$ cat src/rtl/cdm_div32_16.sv
// cdm_div32_16 -- sequential exact 2N-by-N restoring divider (N=16).
// Recovers an operand from a carry-disregard multiplier result so that
// error-characterisation logic can compare approximate products with exact
// ones. Produces one quotient bit per cycle. Has valid/ready handshakes on
// both the input and the output side.
//
// Ports:
//   clk, rst            clock; asynchronous active-high reset
//   in_valid/in_ready   operand handshake (in_ready only in IDLE)
//   dividend [2N-1:0]   value to divide
//   divisor  [N-1:0]    divisor
//   out_valid/out_ready result handshake (out_valid only in DONE)
//   quotient [N-1:0]    quotient ({N{1}} when flagged)
//   remainder[N-1:0]    remainder
//   div_zero            divisor was zero
//   overflow            quotient would not fit in N bits
module cdm_div32_16 #(
    parameter int N = 16
) (
    input  logic           clk,
    input  logic           rst,
    input  logic           in_valid,
    output logic           in_ready,
    input  logic [2*N-1:0] dividend,
    input  logic [N-1:0]   divisor,
    output logic           out_valid,
    input  logic           out_ready,
    output logic [N-1:0]   quotient,
    output logic [N-1:0]   remainder,
    output logic           div_zero,
    output logic           overflow
);
    localparam int CW = $clog2(N) + 1;

    typedef enum logic [1:0] {IDLE, CALC, DONE} state_t;

    state_t          state, state_nxt;
    logic [N-1:0]    div_r;
    logic [N:0]      prem;      // partial remainder
    logic [N-1:0]    sreg;      // dividend low half shifts out, quotient bits shift in
    logic [CW-1:0]   cnt;

    logic            is_zero, is_ovf, accept, last;
    logic [N+1:0]    sh, diff;
    logic            qbit;
    logic [N:0]      prem_nxt;
    logic [N-1:0]    sreg_nxt;

    assign is_zero = (divisor == '0);
    assign is_ovf  = !is_zero && (dividend[2*N-1:N] >= divisor);
    assign accept  = (state == IDLE) && in_valid;
    assign last    = (cnt == CW'(N - 1));

    // The partial remainder always stays below the divisor, so the shifted
    // value is below 2*divisor. The trial difference fits in N+2 bits, and
    // its top bit is the sign.
    always_comb begin
        sh       = {prem, sreg[N-1]};
        diff     = sh - {2'b00, div_r};
        qbit     = ~diff[N+1];
        prem_nxt = qbit ? diff[N:0] : sh[N:0];
        sreg_nxt = {sreg[N-2:0], qbit};
    end

    // State register
    always_ff @(posedge clk or posedge rst) begin
        if (rst) state <= IDLE;
        else     state <= state_nxt;
    end

    // Next-state logic
    always_comb begin
        state_nxt = state;
        case (state)
            IDLE: if (in_valid) state_nxt = (is_zero || is_ovf) ? DONE : CALC;
            CALC: if (last)     state_nxt = DONE;
            DONE: if (out_ready) state_nxt = IDLE;
            default:            state_nxt = IDLE;
        endcase
    end

    // Output decode
    always_comb begin
        in_ready  = (state == IDLE);
        out_valid = (state == DONE);
    end

    // Datapath. The result registers only change when a new result loads.
    // This keeps them stable through backpressure and after the handshake.
    always_ff @(posedge clk or posedge rst) begin
        if (rst) begin
            div_r     <= '0;
            prem      <= '0;
            sreg      <= '0;
            cnt       <= '0;
            quotient  <= '0;
            remainder <= '0;
            div_zero  <= 1'b0;
            overflow  <= 1'b0;
        end else if (accept) begin
            div_r <= divisor;
            if (is_zero) begin
                quotient  <= '1;
                remainder <= dividend[N-1:0];
                div_zero  <= 1'b1;
                overflow  <= 1'b0;
            end else if (is_ovf) begin
                quotient  <= '1;
                remainder <= '0;
                div_zero  <= 1'b0;
                overflow  <= 1'b1;
            end else begin
                prem <= {1'b0, dividend[2*N-1:N]};
                sreg <= dividend[N-1:0];
                cnt  <= '0;
            end
        end else if (state == CALC) begin
            prem <= prem_nxt;
            sreg <= sreg_nxt;
            cnt  <= cnt + 1'b1;
            if (last) begin
                quotient  <= sreg_nxt;
                remainder <= prem_nxt[N-1:0];
                div_zero  <= 1'b0;
                overflow  <= 1'b0;
            end
        end
    end

endmodule

$ cat config.mk
export PLATFORM = asap7
export DESIGN_NAME = cdm_div32_16
export DESIGN_NICKNAME = d
export VERILOG_FILES = /design/src/rtl/cdm_div32_16.sv
export SDC_FILE = /design/constraint.sdc
export NUM_CORES = 1
export LEC_CHECK = 0
export BUFFER_PORTS_ARGS = -buffer_cell BUFx2_ASAP7_75t_R
export CELL_PAD_IN_SITES_DETAIL_PLACEMENT = 0
export CELL_PAD_IN_SITES_GLOBAL_PLACEMENT = 2
export CORE_ASPECT_RATIO = 0.7
export CORE_MARGIN = 1.5
export CORE_UTILIZATION = 36
export CORNER = BC
export CTS_BUF_LIST = BUFx4_ASAP7_75t_R
export CTS_CLUSTER_DIAMETER = 8
export DETAILED_ROUTE_END_ITERATION = 10
export PLACE_DENSITY_LB_ADDON = 0.08
export SLEW_MARGIN = 20
export SYNTH_ARGS = -nofsm -noshare
export SYNTH_HDL_FRONTEND = slang
export SYNTH_SLANG_ARGS = --single-unit
$ cat constraint.sdc
# times in ps, capacitances in fF
create_clock -name clk -period 280 [get_ports clk]
set_clock_uncertainty 10 [all_clocks]
set_input_delay 0 -clock clk [delete_from_list [all_inputs] [get_ports clk]]
set_output_delay 0 -clock clk [all_outputs]
set_load 5 [all_outputs]
$ cat asap7_excerpts/config.mk
# From asap7/config.mk (excerpt)
# A value set with ?= is a default, which the design's own settings replace.
export DONT_USE_CELLS          = *x1p*_ASAP7* *xp*_ASAP7*
export DONT_USE_CELLS          += SDF* ICG*
export MIN_ROUTING_LAYER       ?= M2
export MIN_CLK_ROUTING_LAYER   ?= M4
export MAX_ROUTING_LAYER       ?= M7
$ cat asap7_excerpts/tech.lef
# From asap7/lef/asap7_tech_1x_201209.lef (excerpt)
LAYER M2
  TYPE ROUTING ;
  DIRECTION HORIZONTAL ;
  WIDTH 0.018 ;
  PITCH 0.045 0.036 ;
END M2
LAYER M3
  TYPE ROUTING ;
  DIRECTION VERTICAL ;
  PITCH 0.036 ;
  WIDTH 0.018 ;
END M3
LAYER M4
  TYPE ROUTING ;
  DIRECTION HORIZONTAL ;
  PITCH 0.048 ;
  WIDTH 0.024 ;
END M4
LAYER M5
  TYPE ROUTING ;
  DIRECTION VERTICAL ;
  PITCH 0.048 ;
  WIDTH 0.024 ;
END M5
LAYER M6
  TYPE ROUTING ;
  DIRECTION HORIZONTAL ;
  PITCH 0.064 ;
  WIDTH 0.032 ;
END M6
LAYER M7
  TYPE ROUTING ;
  DIRECTION VERTICAL ;
  PITCH 0.064 ;
  WIDTH 0.032 ;
  TYPE ROUTING ;
  DIRECTION VERTICAL ;
END M7
# From asap7/lef/asap7sc7p5t_28_R_1x_220121a.lef (excerpt)
SITE asap7sc7p5t
  CLASS CORE ;
  SIZE 0.054 BY 0.270 ;
END asap7sc7p5t
$ cat asap7_excerpts/setRC.tcl
# From asap7/setRC.tcl (excerpt)
# kohm/um and fF/um, for estimates until the routed wires are extracted.
set_layer_rc -layer M2 -resistance 4.62311E-02 -capacitance 1.84542E-01
set_layer_rc -layer M3 -resistance 3.63251E-02 -capacitance 1.53955E-01
set_layer_rc -layer M4 -resistance 2.03083E-02 -capacitance 1.89434E-01
set_layer_rc -layer M5 -resistance 1.93005E-02 -capacitance 1.71593E-01
set_layer_rc -layer M6 -resistance 1.18619E-02 -capacitance 1.76146E-01
set_layer_rc -layer M7 -resistance 1.25311E-02 -capacitance 1.47030E-01
set_wire_rc -signal -resistance 3.23151E-02 -capacitance 1.73323E-01
set_wire_rc -clock -resistance 5.13971E-02 -capacitance 1.44549E-01
$ cat asap7_excerpts/cells.lib
/* An excerpt, not the whole library; the values are those that the flow read. It holds, for a
   selection of cell families, the type with the most instances after synthesis (run 1). Some cells
   of the worst setup path after synthesis (run 1) are included. Some of that path's arcs have their
   delay table, with only the index points near the path's slews and loads. Where several tables fit
   an arc's edges, the slowest sets its delay; tables that set no delay on this path are left out.
   Units and nominal conditions, the same in each file, are given once. Other cells, attributes and
   tables are omitted. */
/* asap7/lib/NLDM/asap7sc7p5t_AO_RVT_FF_nldm_211120.lib.gz */
library (asap7sc7p5t_AO_RVT_FF_nldm_211120) {
  delay_model : table_lookup;
  capacitive_load_unit (1,ff);
  leakage_power_unit : "1pW";
  time_unit : "1ps";
  voltage_unit : "1V";
  input_threshold_pct_fall : 50;
  input_threshold_pct_rise : 50;
  nom_temperature : 0;
  nom_voltage : 0.77;
  output_threshold_pct_fall : 50;
  output_threshold_pct_rise : 50;
  slew_lower_threshold_pct_fall : 10;
  slew_lower_threshold_pct_rise : 10;
  slew_upper_threshold_pct_fall : 90;
  slew_upper_threshold_pct_rise : 90;
  operating_conditions (PVT_0P77V_0C) {
    process : 1;
    temperature : 0;
    voltage : 0.77;
  }
  lu_table_template (delay_template_7x7_x1) {
    variable_1 : input_net_transition;
    variable_2 : total_output_net_capacitance;
  }
  cell (AO31x2_ASAP7_75t_R) {
    area : 0.23328;
    pin (Y) {
      direction : output;
      function : "(A1 * A2 * A3) + (B)";
      timing () {
        related_pin : "A1";
        timing_sense : positive_unate;
        timing_type : combinational;
        cell_rise (delay_template_7x7_x1) {
          index_1 ("10, 20");
          index_2 ("2.88, 5.76");
          values ( \
            "19.3147, 23.635", \
            "21.7983, 26.1826" \
          );
        }
      }
    }
    pin (A1) {
      direction : input;
      capacitance : 1.23661;
    }
    pin (A2) {
      direction : input;
      capacitance : 1.15767;
    }
    pin (A3) {
      direction : input;
      capacitance : 1.1476;
    }
    pin (B) {
      direction : input;
      capacitance : 0.995971;
    }
  }
}
/* asap7/lib/NLDM/asap7sc7p5t_INVBUF_RVT_FF_nldm_220122.lib.gz */
library (asap7sc7p5t_INVBUF_RVT_FF_nldm_211120) {
  lu_table_template (delay_template_7x7_x1) {
    variable_1 : input_net_transition;
    variable_2 : total_output_net_capacitance;
  }
  cell (BUFx6f_ASAP7_75t_R) {
    area : 0.1458;
    pin (Y) {
      direction : output;
      function : "A";
      timing () {
        related_pin : "A";
        timing_sense : positive_unate;
        timing_type : combinational;
        cell_rise (delay_template_7x7_x1) {
          index_1 ("10, 20, 40, 80");
          index_2 ("11.52, 23.04");
          values ( \
            "17.3573, 22.7503", \
            "19.9247, 25.3504", \
            "23.5191, 28.9429", \
            "28.2278, 33.6601" \
          );
        }
      }
    }
    pin (A) {
      direction : input;
      capacitance : 1.33316;
    }
  }
  cell (INVx1_ASAP7_75t_R) {
    area : 0.04374;
    leakage_power () {
      value : 32.6162;
    }
    pin (Y) {
      direction : output;
      function : "!A";
      timing () {
        related_pin : "A";
        timing_sense : negative_unate;
        timing_type : combinational;
        cell_fall (delay_template_7x7_x1) {
          index_1 ("10, 20, 40, 80");
          index_2 ("1.44, 2.88, 5.76");
          values ( \
            "7.93671, 11.3697, 17.9746", \
            "10.1602, 14.3589, 21.2492", \
            "13.0167, 18.6943, 27.2499", \
            "16.525, 24.021, 35.6269" \
          );
        }
      }
    }
    pin (A) {
      direction : input;
      capacitance : 0.683716;
    }
  }
}
/* asap7/lib/NLDM/asap7sc7p5t_OA_RVT_FF_nldm_211120.lib.gz */
library (asap7sc7p5t_OA_RVT_FF_nldm_211120) {
  lu_table_template (delay_template_7x7_x1) {
    variable_1 : input_net_transition;
    variable_2 : total_output_net_capacitance;
  }
  cell (OA21x2_ASAP7_75t_R) {
    area : 0.10206;
    leakage_power () {
      value : 118.393;
    }
    pin (Y) {
      direction : output;
      function : "(A1 * B) + (A2 * B)";
    }
    pin (A1) {
      direction : input;
      capacitance : 0.618357;
    }
    pin (A2) {
      direction : input;
      capacitance : 0.64849;
    }
    pin (B) {
      direction : input;
      capacitance : 0.636321;
    }
  }
  cell (OA22x2_ASAP7_75t_R) {
    area : 0.1458;
    pin (Y) {
      direction : output;
      function : "(A1 * B1) + (A1 * B2) + (A2 * B1) + (A2 * B2)";
      timing () {
        related_pin : "B1";
        timing_sense : positive_unate;
        timing_type : combinational;
        when : "(A1 * !A2 * !B2)";
        cell_rise (delay_template_7x7_x1) {
          index_1 ("10, 20, 40");
          index_2 ("1.44, 2.88, 5.76");
          values ( \
            "17.8633, 20.4267, 24.8035", \
            "19.8307, 22.3707, 26.731", \
            "22.8545, 25.4623, 29.9362" \
          );
        }
      }
    }
    pin (A1) {
      direction : input;
      capacitance : 0.610814;
    }
    pin (A2) {
      direction : input;
      capacitance : 0.649591;
    }
    pin (B1) {
      direction : input;
      capacitance : 0.563203;
    }
    pin (B2) {
      direction : input;
      capacitance : 0.618206;
    }
  }
}
/* asap7/lib/NLDM/asap7sc7p5t_SIMPLE_RVT_FF_nldm_211120.lib.gz */
library (asap7sc7p5t_SIMPLE_RVT_FF_nldm_250407) {
  lu_table_template (delay_template_7x7) {
    variable_1 : input_net_transition;
    variable_2 : total_output_net_capacitance;
  }
  cell (AND3x1_ASAP7_75t_R) {
    area : 0.08748;
    pin (Y) {
      direction : output;
      function : "(A * B * C)";
      timing () {
        related_pin : "C";
        timing_sense : positive_unate;
        timing_type : combinational;
        cell_rise (delay_template_7x7) {
          index_1 ("10, 20");
          index_2 ("0.72, 1.44, 2.88");
          values ( \
            "17.804, 20.4043, 24.8589", \
            "19.0026, 21.6116, 26.0782" \
          );
        }
      }
    }
    pin (A) {
      direction : input;
      capacitance : 0.653322;
    }
    pin (B) {
      direction : input;
      capacitance : 0.612447;
    }
    pin (C) {
      direction : input;
      capacitance : 0.645417;
    }
  }
  cell (NAND2x1_ASAP7_75t_R) {
    area : 0.08748;
    cell_leakage_power : 73.0228;
    leakage_power () {
      value : 73.0228;
    }
    pin (Y) {
      direction : output;
      function : "(!A) + (!B)";
    }
    pin (A) {
      direction : input;
      capacitance : 1.07898;
    }
    pin (B) {
      direction : input;
      capacitance : 1.08055;
    }
  }
  cell (NOR2x2_ASAP7_75t_R) {
    area : 0.1458;
    pin (Y) {
      direction : output;
      function : "(!A * !B)";
      timing () {
        related_pin : "B";
        timing_sense : negative_unate;
        timing_type : combinational;
        cell_rise (delay_template_7x7) {
          index_1 ("20, 40, 80");
          index_2 ("1.44, 2.88, 5.76, 11.52");
          values ( \
            "9.25752, 12.0381, 16.54, 24.08", \
            "11.6423, 15.2468, 21.14, 30.3126", \
            "14.76, 19.5049, 27.2185, 39.2934" \
          );
        }
      }
    }
    pin (A) {
      direction : input;
      capacitance : 2.10831;
    }
    pin (B) {
      direction : input;
      capacitance : 2.22658;
    }
  }
}
/* asap7/lib/NLDM/asap7sc7p5t_SEQ_RVT_FF_nldm_220123.lib */
library (asap7sc7p5t_SEQ_RVT_FF_nldm_220123) {
  lu_table_template (delay_template_7x7) {
    variable_1 : input_net_transition;
    variable_2 : total_output_net_capacitance;
  }
  cell (DFFASRHQNx1_ASAP7_75t_R) {
    area : 0.37908;
    leakage_power () {
      value : 190.671;
    }
    pin (QN) {
      direction : output;
      function : "IQN";
      timing () {
        related_pin : "CLK";
        timing_sense : non_unate;
        timing_type : rising_edge;
        cell_rise (delay_template_7x7) {
          index_1 ("5, 10, 20");
          index_2 ("1.44, 2.88");
          values ( \
            "40.4758, 46.3054", \
            "42.001, 47.8334", \
            "44.7092, 50.5411" \
          );
        }
      }
    }
    pin (CLK) {
      direction : input;
      capacitance : 0.503152;
    }
    pin (D) {
      direction : input;
      capacitance : 0.623429;
    }
    pin (RESETN) {
      direction : input;
      capacitance : 0.802909;
    }
    pin (SETN) {
      direction : input;
      capacitance : 1.16446;
    }
    ff (IQN,IQNN) {
      clear : "!SETN";
      clocked_on : "CLK";
      next_state : "!D";
      preset : "!RESETN";
    }
  }
}
## Cells and area after synthesis (run 1), for the excerpt's cell types

Instances and area:

| library cell | count | area of all instances (um^2) |
|---|---|---|
| INVx1 | 93 | 4.068 |
| DFFASRHQNx1 | 90 | 34.117 |
| NAND2x1 | 66 | 5.774 |
| OA21x2 | 40 | 4.082 |
| AND3x1 | 21 | 1.837 |
| OA22x2 | 12 | 1.750 |
| AO31x2 | 3 | 0.700 |
| BUFx6f | 2 | 0.292 |
| NOR2x2 | 1 | 0.146 |
| other types (35) | 294 | 34.234 |
| all cells | 622 | 86.999 |

## Slew, load and delay along the worst setup path after synthesis (run 1)

OpenSTA, ideal clock, no wires.

- Kind: reg2reg
- Launch clock arrival: 0.0 ps

Arcs:

| library cell | arc | edge in and out | input slew (ps) | fanout | load capacitance (fF) | arc delay (ps) |
|---|---|---|---|---|---|---|
| DFFASRHQNx1 | CLK to QN | rise to rise | 0.0 | 3 | 2.58 | 43.5 |
| INVx1 | A to Y | rise to fall | 25.5 | 4 | 2.98 | 15.8 |
| AND2x2 | A to Y | fall to fall | 20.0 | 1 | 1.65 | 20.1 |
| FAx1 | CI to CON | fall to rise | 8.0 | 2 | 1.64 | 19.3 |
| AO21x1 | B to Y | rise to rise | 37.5 | 2 | 1.01 | 17.3 |
| AO221x2 | B1 to Y | rise to rise | 10.0 | 3 | 2.44 | 24.4 |
| AO31x2 | A1 to Y | rise to rise | 14.2 | 4 | 3.14 | 20.8 |
| AOI211x1 | A2 to Y | rise to fall | 14.7 | 6 | 5.38 | 33.4 |
| NOR2x2 | B to Y | fall to rise | 57.5 | 4 | 3.87 | 19.4 |
| BUFx6f | A to Y | rise to rise | 25.6 | 10 | 11.70 | 21.0 |
| AND3x1 | C to Y | rise to rise | 15.5 | 1 | 0.63 | 18.1 |
| AO21x1 | B to Y | rise to rise | 8.8 | 2 | 1.17 | 12.8 |
| OA22x2 | B1 to Y | rise to rise | 10.3 | 1 | 0.62 | 16.5 |

- Arrival time: 282.5 ps
- Required time: 255.3 ps
- Slack: -27.1 ps

==> impl_metrics.yaml, run 1 <==
floorplan:
  io_pins: 88
  core_um2: 235
  start_util: 0.370
  dieArea_um2: 345
  rows: 47
  die_x_um: 21.6
  die_y_um: 16.0
setup_path:
  crit_path_start_kind: "flop"
  path_class: "reg -> reg"
  r2r_cells: 10
  reg2reg_from: "prem[12]"
  cp.required_ps: 307
  worstReg2RegEnd: "prem[4]"
  path_max_fanout: 6
  startpoint: "prem[12]"
  crit_end: "prem[4]"
  ff2ff_setup_slack_ps: -18
  crit_path_end_kind: "flop"
  crit_arrival_ps: 325
final_layout:
  area_delta_synth_final_pct: 40.4
  multi_input_area_um2: 46.3
  insertedDiodeCount: 0
  fin_nets: 1115
  num-fill-cells: 1293
  final_core_utilization: 0.520
  seq_area_um2: 34.1
  final_common_cell: "BUFx2"
  layout-drive-gt1-share: 0.513
  final_cell_mix: "BUFx2 (288), INVx1 (91), DFFASRHQNx1 (90), TIEHIx1 (90), BUFx3 (75)"
global_routing:
  grt_pass1_wl_um: 3910
  track_usage: 0.0892
  grt_max_degree: 33
  grt_pass1_vias: 7281
  grt_overflow: 0
clocking:
  clock_latency_ps: 53
  htree_levels: 3
  cts_buffers: 9
  root_buffer: "BUFx4"
  cts.path.max_buffers: 2
  clock_sinks: 90
  cts_tree: "built"
  clkTransAtPathRegs_ps: 24
route:
  routed_via_density: 6.77
  dr.pass1.iters: 4
  drtIter0Drc: 171
  wirelength_um: 2560
  wl_m3_um: 1230
  drcViolationCount: 0
  wl_per_cell_um: 2.20
  drtAntennaViolNets: 0
  highest_layer: "M5"
  routed-wl-m4_um: 211
  via_count: 7865
  wl_m2_um: 1050
place:
  port_buffers: 87
  routabilityCongestion: 0.585
  dpl_worst_slack_ps: -13.0
  hpwlAfterDp_um: 1870
synthesis:
  synthesis.area_um2: 87.0
  netlist.area_leader.share: 0.392
  yosys_warnings: 1
  synthFlopType: "DFFASRHQNx1"
  yosysTopAreaCell: "DFFASRHQNx1"
  seq_area_frac_synth: 0.392
  ys_seq_elements: 90
  synth.area.top_cells: "DFFASRHQNx1 (39%), NAND2x1 (6.6%), OA21x2 (4.7%)"
  async_flop_share: 1.00
  synth_area_per_cell_um2: 0.140
  synthCells: 622
  ys_types: 44
timing:
  finalSetupViolCount: 32
  slew-limit-headroom: 0.555
  setup_slack_ps: -17.7
  period_share: 1.06
  finalHoldViolCount: 0
  worst_pin_slew_ps: 142
  fmaxAchievable_mhz: 3360
  rsz0062_at_grt: "yes"
  setup_tns_ps: -436
  final_max_slew_viol_count: 0
  finalCriticalPeriod_ps: 298
status:
  violations: "setup timing"
  status: "complete, but fails checks"
power:
  peakVddDrop_mv: 9.06
  p_total_mw: 4.30
  p_per_area_nw_per_um2: 35200
  leakage_nw: 68.5
worst_hold_path:
  hp-class: "in -> reg"
flow_run:
  max_cap_violations: 0
## per-stage QoR
step	area [um^2]	hold slack, ps	instances
6_report	122	2.33	1161
5_1_grt	122	0.640	1161
4_1_cts	121	-10.1	1147
3_5_place_dp	104	6.44	933
3_3_place_gp	104	6.28	933
2_1_floorplan	91.0	-5.90	711
## cells in the mapped netlist, types with 14 or more instances
master	number
OA211x2	19
AND3x1	21
INVx1	93
DFFASRHQNx1	90
OAI21x1	14
AO21x1	36
NAND2x1	66
OA21x2	40
OR3x1	15
XNOR2x2	22
BUFx2	27
AOI21x1	25
AOI22x1	22
AND2x2	24
## critical path, cell delays in order, from the launching register on
cell	delay, ps
DFFASRHQNx1	50
XNOR2x2	29
AND4x2	29
AND5x2	30
AND3x1	19
OA31x2	26
NOR2x2	17
BUFx6f	21
OAI21x1	9
AND3x1	22
OA22x2	18
## flip-flops by register name (all words and copies together), names as in the netlist
signal,count
overflow,1
prem,17
div_r,16
state,2
cnt,5
div_zero,1
sreg,16
quotient,16
remainder,16
## where the power goes
part	total [mW]	internal (mW)	switching (mW)
Sequential	0.973	0.777	0.195
Combinational	3.03	1.61	1.42
Clock	0.303	0.0994	0.204
Total	4.30	2.49	1.82
## final cells by class
type	count	area share
flip-flops and latches	90	0.279
multi-input cells	406	0.379
clock inverters	7	0.00919
repair buffers	372	0.236
clock buffers	9	0.00752
tie cells	90	0.0322
well taps	94	0.0224
inverters	93	0.0335
## cell families (layout without fill, tap and decap cells)
group                    after synthesis  in the layout  synth area share
adder cells (fa/ha/maj)               11             11            0.0174
other                                  1             90          0.000503
AO/OA/AOI/OAI                        211            211             0.296
XOR/XNOR                              28             28            0.0520
flip-flops                            90             90             0.392
AND/OR/NAND/NOR                      156            156             0.166
buffers and inverters                125            481            0.0757
## metal layers
metal  GRT usage  vias to the layer above
M6             0                        0
M2         0.216                     4397
M3         0.175                      455
M4        0.0212                       78
M5        0.0220                        0
M7             0                        -
M1             -                     2935
## repair_timing
item	in CTS	in global routing
gates cloned	2	0
gates resized for setup	3	2
hold endpoints to repair	105	9
endpoints found under the setup margin	32	33
pin swaps	7	12
setup buffers	4	5
hold buffers	192	9
## worst min-delay path by stage
stage | slack, ps | depth (start not counted) | end | start
floorplan | -6 | 2 | remainder[5] | dividend[5]
global placement | 6 | 3 | state[1] | out_ready
detailed placement | 6 | 3 | state[1] | out_ready
CTS | -10 | 5 | prem[1] | dividend[17]
global route | 0.6 | 6 | prem[3] | dividend[19]
finish | 2 | 6 | prem[3] | dividend[19]
Power figures use the tool's default switching activity.
==> run 2: changes to the inputs <==
--- a/config.mk
+++ b/config.mk
@@ -16,6 +16,7 @@
 export CTS_CLUSTER_DIAMETER = 8
 export DETAILED_ROUTE_END_ITERATION = 10
 export PLACE_DENSITY_LB_ADDON = 0.08
+export RECOVER_POWER = 100
 export SLEW_MARGIN = 20
 export SYNTH_ARGS = -nofsm -noshare
 export SYNTH_HDL_FRONTEND = slang
==> impl_metrics.yaml, run 2 (same netlist as run 1, synthesis figures left out) <==
status:
  status: "complete, but fails checks"
  violations: "setup timing"
timing:
  finalSetupViolCount: 35
  finalHoldViolCount: 0
  whs_ps: 2.32
  setup_tns_ps: -452
  final_max_slew_viol_count: 0
  fmaxAchievable_mhz: 3360
  worst_pin_slew_ps: 141
  rsz0062_at_grt: "yes"
  setup_slack_ps: -17.7
  slew-limit-headroom: 0.558
  finalCriticalPeriod_ps: 298
  period_share: 1.06
setup_path:
  cp.required_ps: 307
  slowest_delay_ps: 50
  crit_path_end_kind: "flop"
  cpMostUsedCell: "AND3x1"
  path_class: "reg -> reg"
  path_max_fanout: 6
  crit_path_start_kind: "flop"
  crit_slowest_cell: "DFFASRHQNx1"
  path_cells: "XNOR2x2, AND4x2, AND5x2, AND3x1, OA31x2, NOR2x2, BUFx6f, OAI21x1, AND3x1, OA22x2"
  crit_arrival_ps: 325
power:
  seq_power_share: 0.226
  leakage_nw: 67.8
  p_switching_mw: 1.81
  comb_power_share: 0.703
  peakVddDrop_mv: 9.05
  p_total_mw: 4.30
  internal_power_mw: 2.49
  p_per_area_nw_per_um2: 35300
  p_clk_frac: 0.071
  swShare: 0.422
route:
  via_count: 7873
  drtIter0Drc: 148
  routed_via_density: 6.78
  drcViolationCount: 0
  wirelength_um: 2570
  dr.pass1.iters: 4
  drtAntennaViolNets: 0
  wl_per_cell_um: 2.21
place:
  routabilityCongestion: 0.585
  dpl_worst_slack_ps: -13.0
  port_buffers: 87
  hpwlAfterDp_um: 1870
floorplan:
  rows: 47
  die_y_um: 16.0
  io_pins: 88
  start_util: 0.370
  dieArea_um2: 345
  core_um2: 235
  die_x_um: 21.6
global_routing:
  grt_max_degree: 33
  grt_pass1_vias: 7281
  grt_pass1_wl_um: 3910
  grt_overflow: 0
  track_usage: 0.0892
clocking:
  cts_tree: "built"
  htree_levels: 3
  cts.path.max_buffers: 2
  clkTransAtPathRegs_ps: 24
  root_buffer: "BUFx4"
  clock_sinks: 90
  cts_buffers: 9
  clock_latency_ps: 53
final_layout:
  fin_nets: 1115
  layout-drive-gt1-share: 0.512
  top_register: "prem"
  area_delta_synth_final_pct: 40.0
  num-fill-cells: 1300
  largest_reg_flops: 17
  final_cell_mix: "BUFx2 (295), INVx1 (92), DFFASRHQNx1 (90), TIEHIx1 (90), BUFx3 (72)"
  final_common_cell: "BUFx2"
  final_core_utilization: 0.518
  insertedDiodeCount: 0
worst_hold_path:
  hp-class: "in -> reg"
flow_run:
  max_cap_violations: 0
==> run 2: critical path, delay by kind of cell, from the launching register on <==
family	cells	cell delay [ps]
AOI/OAI and AO/OA	3	53
xor gates and xnor gates	1	29
buffers and inverters	1	20
DFF	1	50
and+or+nand+nor	5	117
==> run 2: worst paths after layout <==
path,startpoint,to,slack (ps),cells past startpoint
max,prem[12],prem[4],-18,10
min in group asynchronous,rst,quotient[9],28,7
min reg2reg,remainder[8],remainder[8],30,1
max in group asynchronous,rst,div_r[6],184,7
max reg2reg,prem[12],prem[4],-18,10
min,dividend[19],prem[3],2,6
==> run 2: what timing repair did <==
| action | in CTS | in global routing |
|---|---|---|
| cloned | 2 | 0 |
| endpoints found under the hold margin | 105 | 9 |
| setup endpoints to repair | 32 | 33 |
| setup buffers | 4 | 5 |
| pin swaps | 7 | 12 |
| resized for setup | 3 | 2 |
| hold buffers | 192 | 9 |
==> run 2: power by group through the flow <==
stage | sequential [mW] | combinational (mW) | clock, mW
after floorplan | 0.995 | 2.16 | 0
after global placement | 0.992 | 2.77 | 0
after detailed placement | 0.993 | 2.78 | 0
after CTS | 0.977 | 2.99 | 0.307
after global routing | 0.987 | 3.14 | 0.322
final | 0.973 | 3.02 | 0.303
==> run 2: through the flow <==
| step | instances | cell area [um^2] |
|---|---|---|
| 6_report | 1161 | 122 |
| 4_1_cts | 1147 | 121 |
| 5_1_grt | 1161 | 122 |
| 3_3_place_gp | 933 | 104 |
| 3_5_place_dp | 933 | 104 |
| 2_1_floorplan | 711 | 91.0 |
==> run 2: area by class of cell <==
class | instances | area, um^2 | area share
Clock buffer | 9 | 0.919 | 0.00754
Sequential cell | 90 | 34.1 | 0.280
Tap cell | 94 | 2.74 | 0.0225
Inverter | 93 | 4.08 | 0.0335
Multi-Input combinational cell | 406 | 46.3 | 0.380
Timing Repair Buffer | 372 | 28.5 | 0.234
Tie cell | 90 | 3.94 | 0.0323
Clock inverter | 7 | 1.12 | 0.00922
==> run 2: per-layer routing <==
layer,global-route usage,share of wire,vias to the layer above,wire (um)
M1,-,-,2935,-
M3,0.175,0.48,474,1230
M6,0,0,0,0
M5,0.0220,0.028,0,71
M7,0,0,-,0
M4,0.0212,0.083,82,214
M2,0.216,0.41,4382,1050
==> run 3: changes to the inputs <==
--- a/config.mk
+++ b/config.mk
@@ -17,6 +17,7 @@
 export DETAILED_ROUTE_END_ITERATION = 10
 export PLACE_DENSITY_LB_ADDON = 0.08
 export RECOVER_POWER = 100
+export SETUP_SLACK_MARGIN = 40.0
 export SLEW_MARGIN = 20
 export SYNTH_ARGS = -nofsm -noshare
 export SYNTH_HDL_FRONTEND = slang
==> impl_metrics.yaml, run 3 (same netlist as run 1, synthesis figures left out) <==
timing:
  setup_slack_ps: -20.6
  final_max_slew_viol_count: 0
  fmaxAchievable_mhz: 3330
  slew-limit-headroom: 0.546
  worst_pin_slew_ps: 145
  finalHoldViolCount: 0
  finalCriticalPeriod_ps: 301
  finalSetupViolCount: 32
  rsz0062_at_grt: "yes"
  period_share: 1.07
final_layout:
  num-fill-cells: 1323
  final_common_cell: "BUFx2"
  largest_reg_flops: 17
  finalInstanceArea_um2: 120
  insertedDiodeCount: 0
  fin_nets: 1102
  top_register: "prem"
  final_core_utilization: 0.512
  area_delta_synth_final_pct: 38.4
  final_cell_mix: "BUFx2 (282), INVx1 (90), DFFASRHQNx1 (90), TIEHIx1 (90), BUFx3 (71)"
  layout-drive-gt1-share: 0.507
setup_path:
  critical_path_buf_inv_count: 2
  cp.required_ps: 308
  crit_path_start_kind: "flop"
  startpoint: "div_r[0]"
  path_max_fanout: 3
  crit_end: "prem[5]"
  ff2ff_setup_slack_ps: -21
  crit_cells: 12
  reg2reg_from: "div_r[0]"
  cpLargestDelayFamily: "compound AO/OA/AOI/OAI gates"
  r2r_cells: 12
  cpMostUsedCell: "OA21x2"
  path_class: "reg -> reg"
  crit_slowest_cell: "DFFASRHQNx1"
  slowest_delay_ps: 48
  path_cells: "INVx2, AND2x4, FAx1, AO21x1, AO221x2, AO31x2, AOI211x1, BUFx3, OA21x2, XNOR2x2, AO221x1, OA21x2"
  crit_arrival_ps: 328
  crit_path_end_kind: "flop"
  worstReg2RegEnd: "prem[5]"
power:
  peakVddDrop_mv: 8.93
  comb_power_share: 0.702
  p_clk_frac: 0.068
  p_switching_mw: 1.77
  seq_power_share: 0.230
  swShare: 0.420
  p_per_area_nw_per_um2: 34900
  internal_power_mw: 2.43
  leakage_nw: 67.0
  p_total_mw: 4.20
route:
  routed_via_density: 6.81
  wl_per_cell_um: 2.19
  drtAntennaViolNets: 0
  wl_m3_um: 1210
  dr.pass1.iters: 3
  drtIter0Drc: 149
  via_count: 7814
  wirelength_um: 2510
  routed-wl-m4_um: 208
  drcViolationCount: 0
  wl_m2_um: 1010
clocking:
  cts_buffers: 9
  htree_levels: 3
  clock_sinks: 90
  clock_latency_ps: 51
  cts.path.max_buffers: 2
  clkTransAtPathRegs_ps: 23
  root_buffer: "BUFx4"
  cts_tree: "built"
floorplan:
  start_util: 0.370
  die_y_um: 16.0
  dieArea_um2: 345
  rows: 47
  die_x_um: 21.6
  io_pins: 88
  core_um2: 235
status:
  status: "complete, but fails checks"
  violations: "setup timing"
worst_hold_path:
  hp-class: "in -> reg"
global_routing:
  grt_max_degree: 42
  track_usage: 0.0877
  grt_pass1_vias: 7141
  grt_pass1_wl_um: 3800
  grt_overflow: 0
place:
  placed_cell_area_um2: 105
  routabilityCongestion: 0.584
  port_buffers: 87
  hpwlAfterDp_um: 1830
flow_run:
  max_cap_violations: 0
==> run 3: cell count changes in the layout (fill, tap and decap cells not counted), sizes merged <==
cell	before	now
BUF	381	369
INV	98	99
CKINVDC	2	0
==> run 3: timing repair <==
action / 4_1_cts / 5_1_grt
setup buffers: 7 / 4
pin swaps: 9 / 3
gates cloned: 1 / 0
gates resized for setup: 5 / 6
hold buffers: 180 / 2
hold endpoints to repair: 124 / 2
endpoints found under the setup margin: 49 / 51
==> run 3: area by class of cell <==
| type | instances | area, um^2 | area share |
|---|---|---|---|
| inverter | 93 | 4.11 | 0.0341 |
| timing repair buffer | 359 | 27.6 | 0.229 |
| sequential | 90 | 34.1 | 0.283 |
| clock inverter | 6 | 0.510 | 0.00424 |
| multi-input combinational | 406 | 46.4 | 0.385 |
| tap | 94 | 2.74 | 0.0228 |
| tie | 90 | 3.94 | 0.0327 |
| clock buffer | 10 | 1.02 | 0.00847 |
==> run 3: through the flow <==
step | std cells | hold slack, ps | setup TNS, ps | setup WS, ps
floorplan | 711 | -5.90 | -448 | -20.7
global placement | 938 | 6.70 | -313 | -16.5
detailed placement | 938 | 7.39 | -402 | -19.5
CTS | 1142 | 0.120 | -422 | -17.5
global route | 1148 | 0.299 | -725 | -27.8
finish | 1148 | 2.43 | -507 | -20.6
==> run 3: power by group through the flow <==
stage	logic, mW	registers [mW]	clock network (mW)
after global routing	3.07	0.981	0.302
after floorplan	2.16	0.995	0
after global placement	2.78	0.989	0
after detailed placement	2.79	0.990	0
final	2.95	0.967	0.284
after CTS	2.95	0.969	0.288
==> run 3: how the worst min path moves through the flow <==
stage | startpoint | to | slack (ps) | cells after the start
3_5_place_dp | out_ready | state[1] | 7 | 3
4_1_cts | dividend[0] | remainder[0] | 0.1 | 6
5_1_grt | dividend[0] | remainder[0] | 0.3 | 6
3_3_place_gp | out_ready | state[1] | 7 | 3
2_1_floorplan | dividend[5] | remainder[5] | -6 | 2
6_report | dividend[0] | remainder[0] | 2 | 6
==> run 3: per-layer routing <==
layer / global-route usage / vias up / part of all wire
M7: 0 / - / 0
M4: 0.0259 / 75 / 0.083
M6: 0 / 0 / 0
M5: 0.0227 / 0 / 0.032
M3: 0.171 / 422 / 0.48
M2: 0.209 / 4408 / 0.40
M1: - / 2909 / -
==> run 3: worst reg2reg max path: stages (launching register included) <==
cell and delay (ps):
DFFASRHQNx1 48, INVx2 8, AND2x4 16, FAx1 20, AO21x1 18, AO221x2 25, AO31x2 19, AOI211x1 25
BUFx3 25, OA21x2 18, XNOR2x2 22, AO221x1 18, OA21x2 16
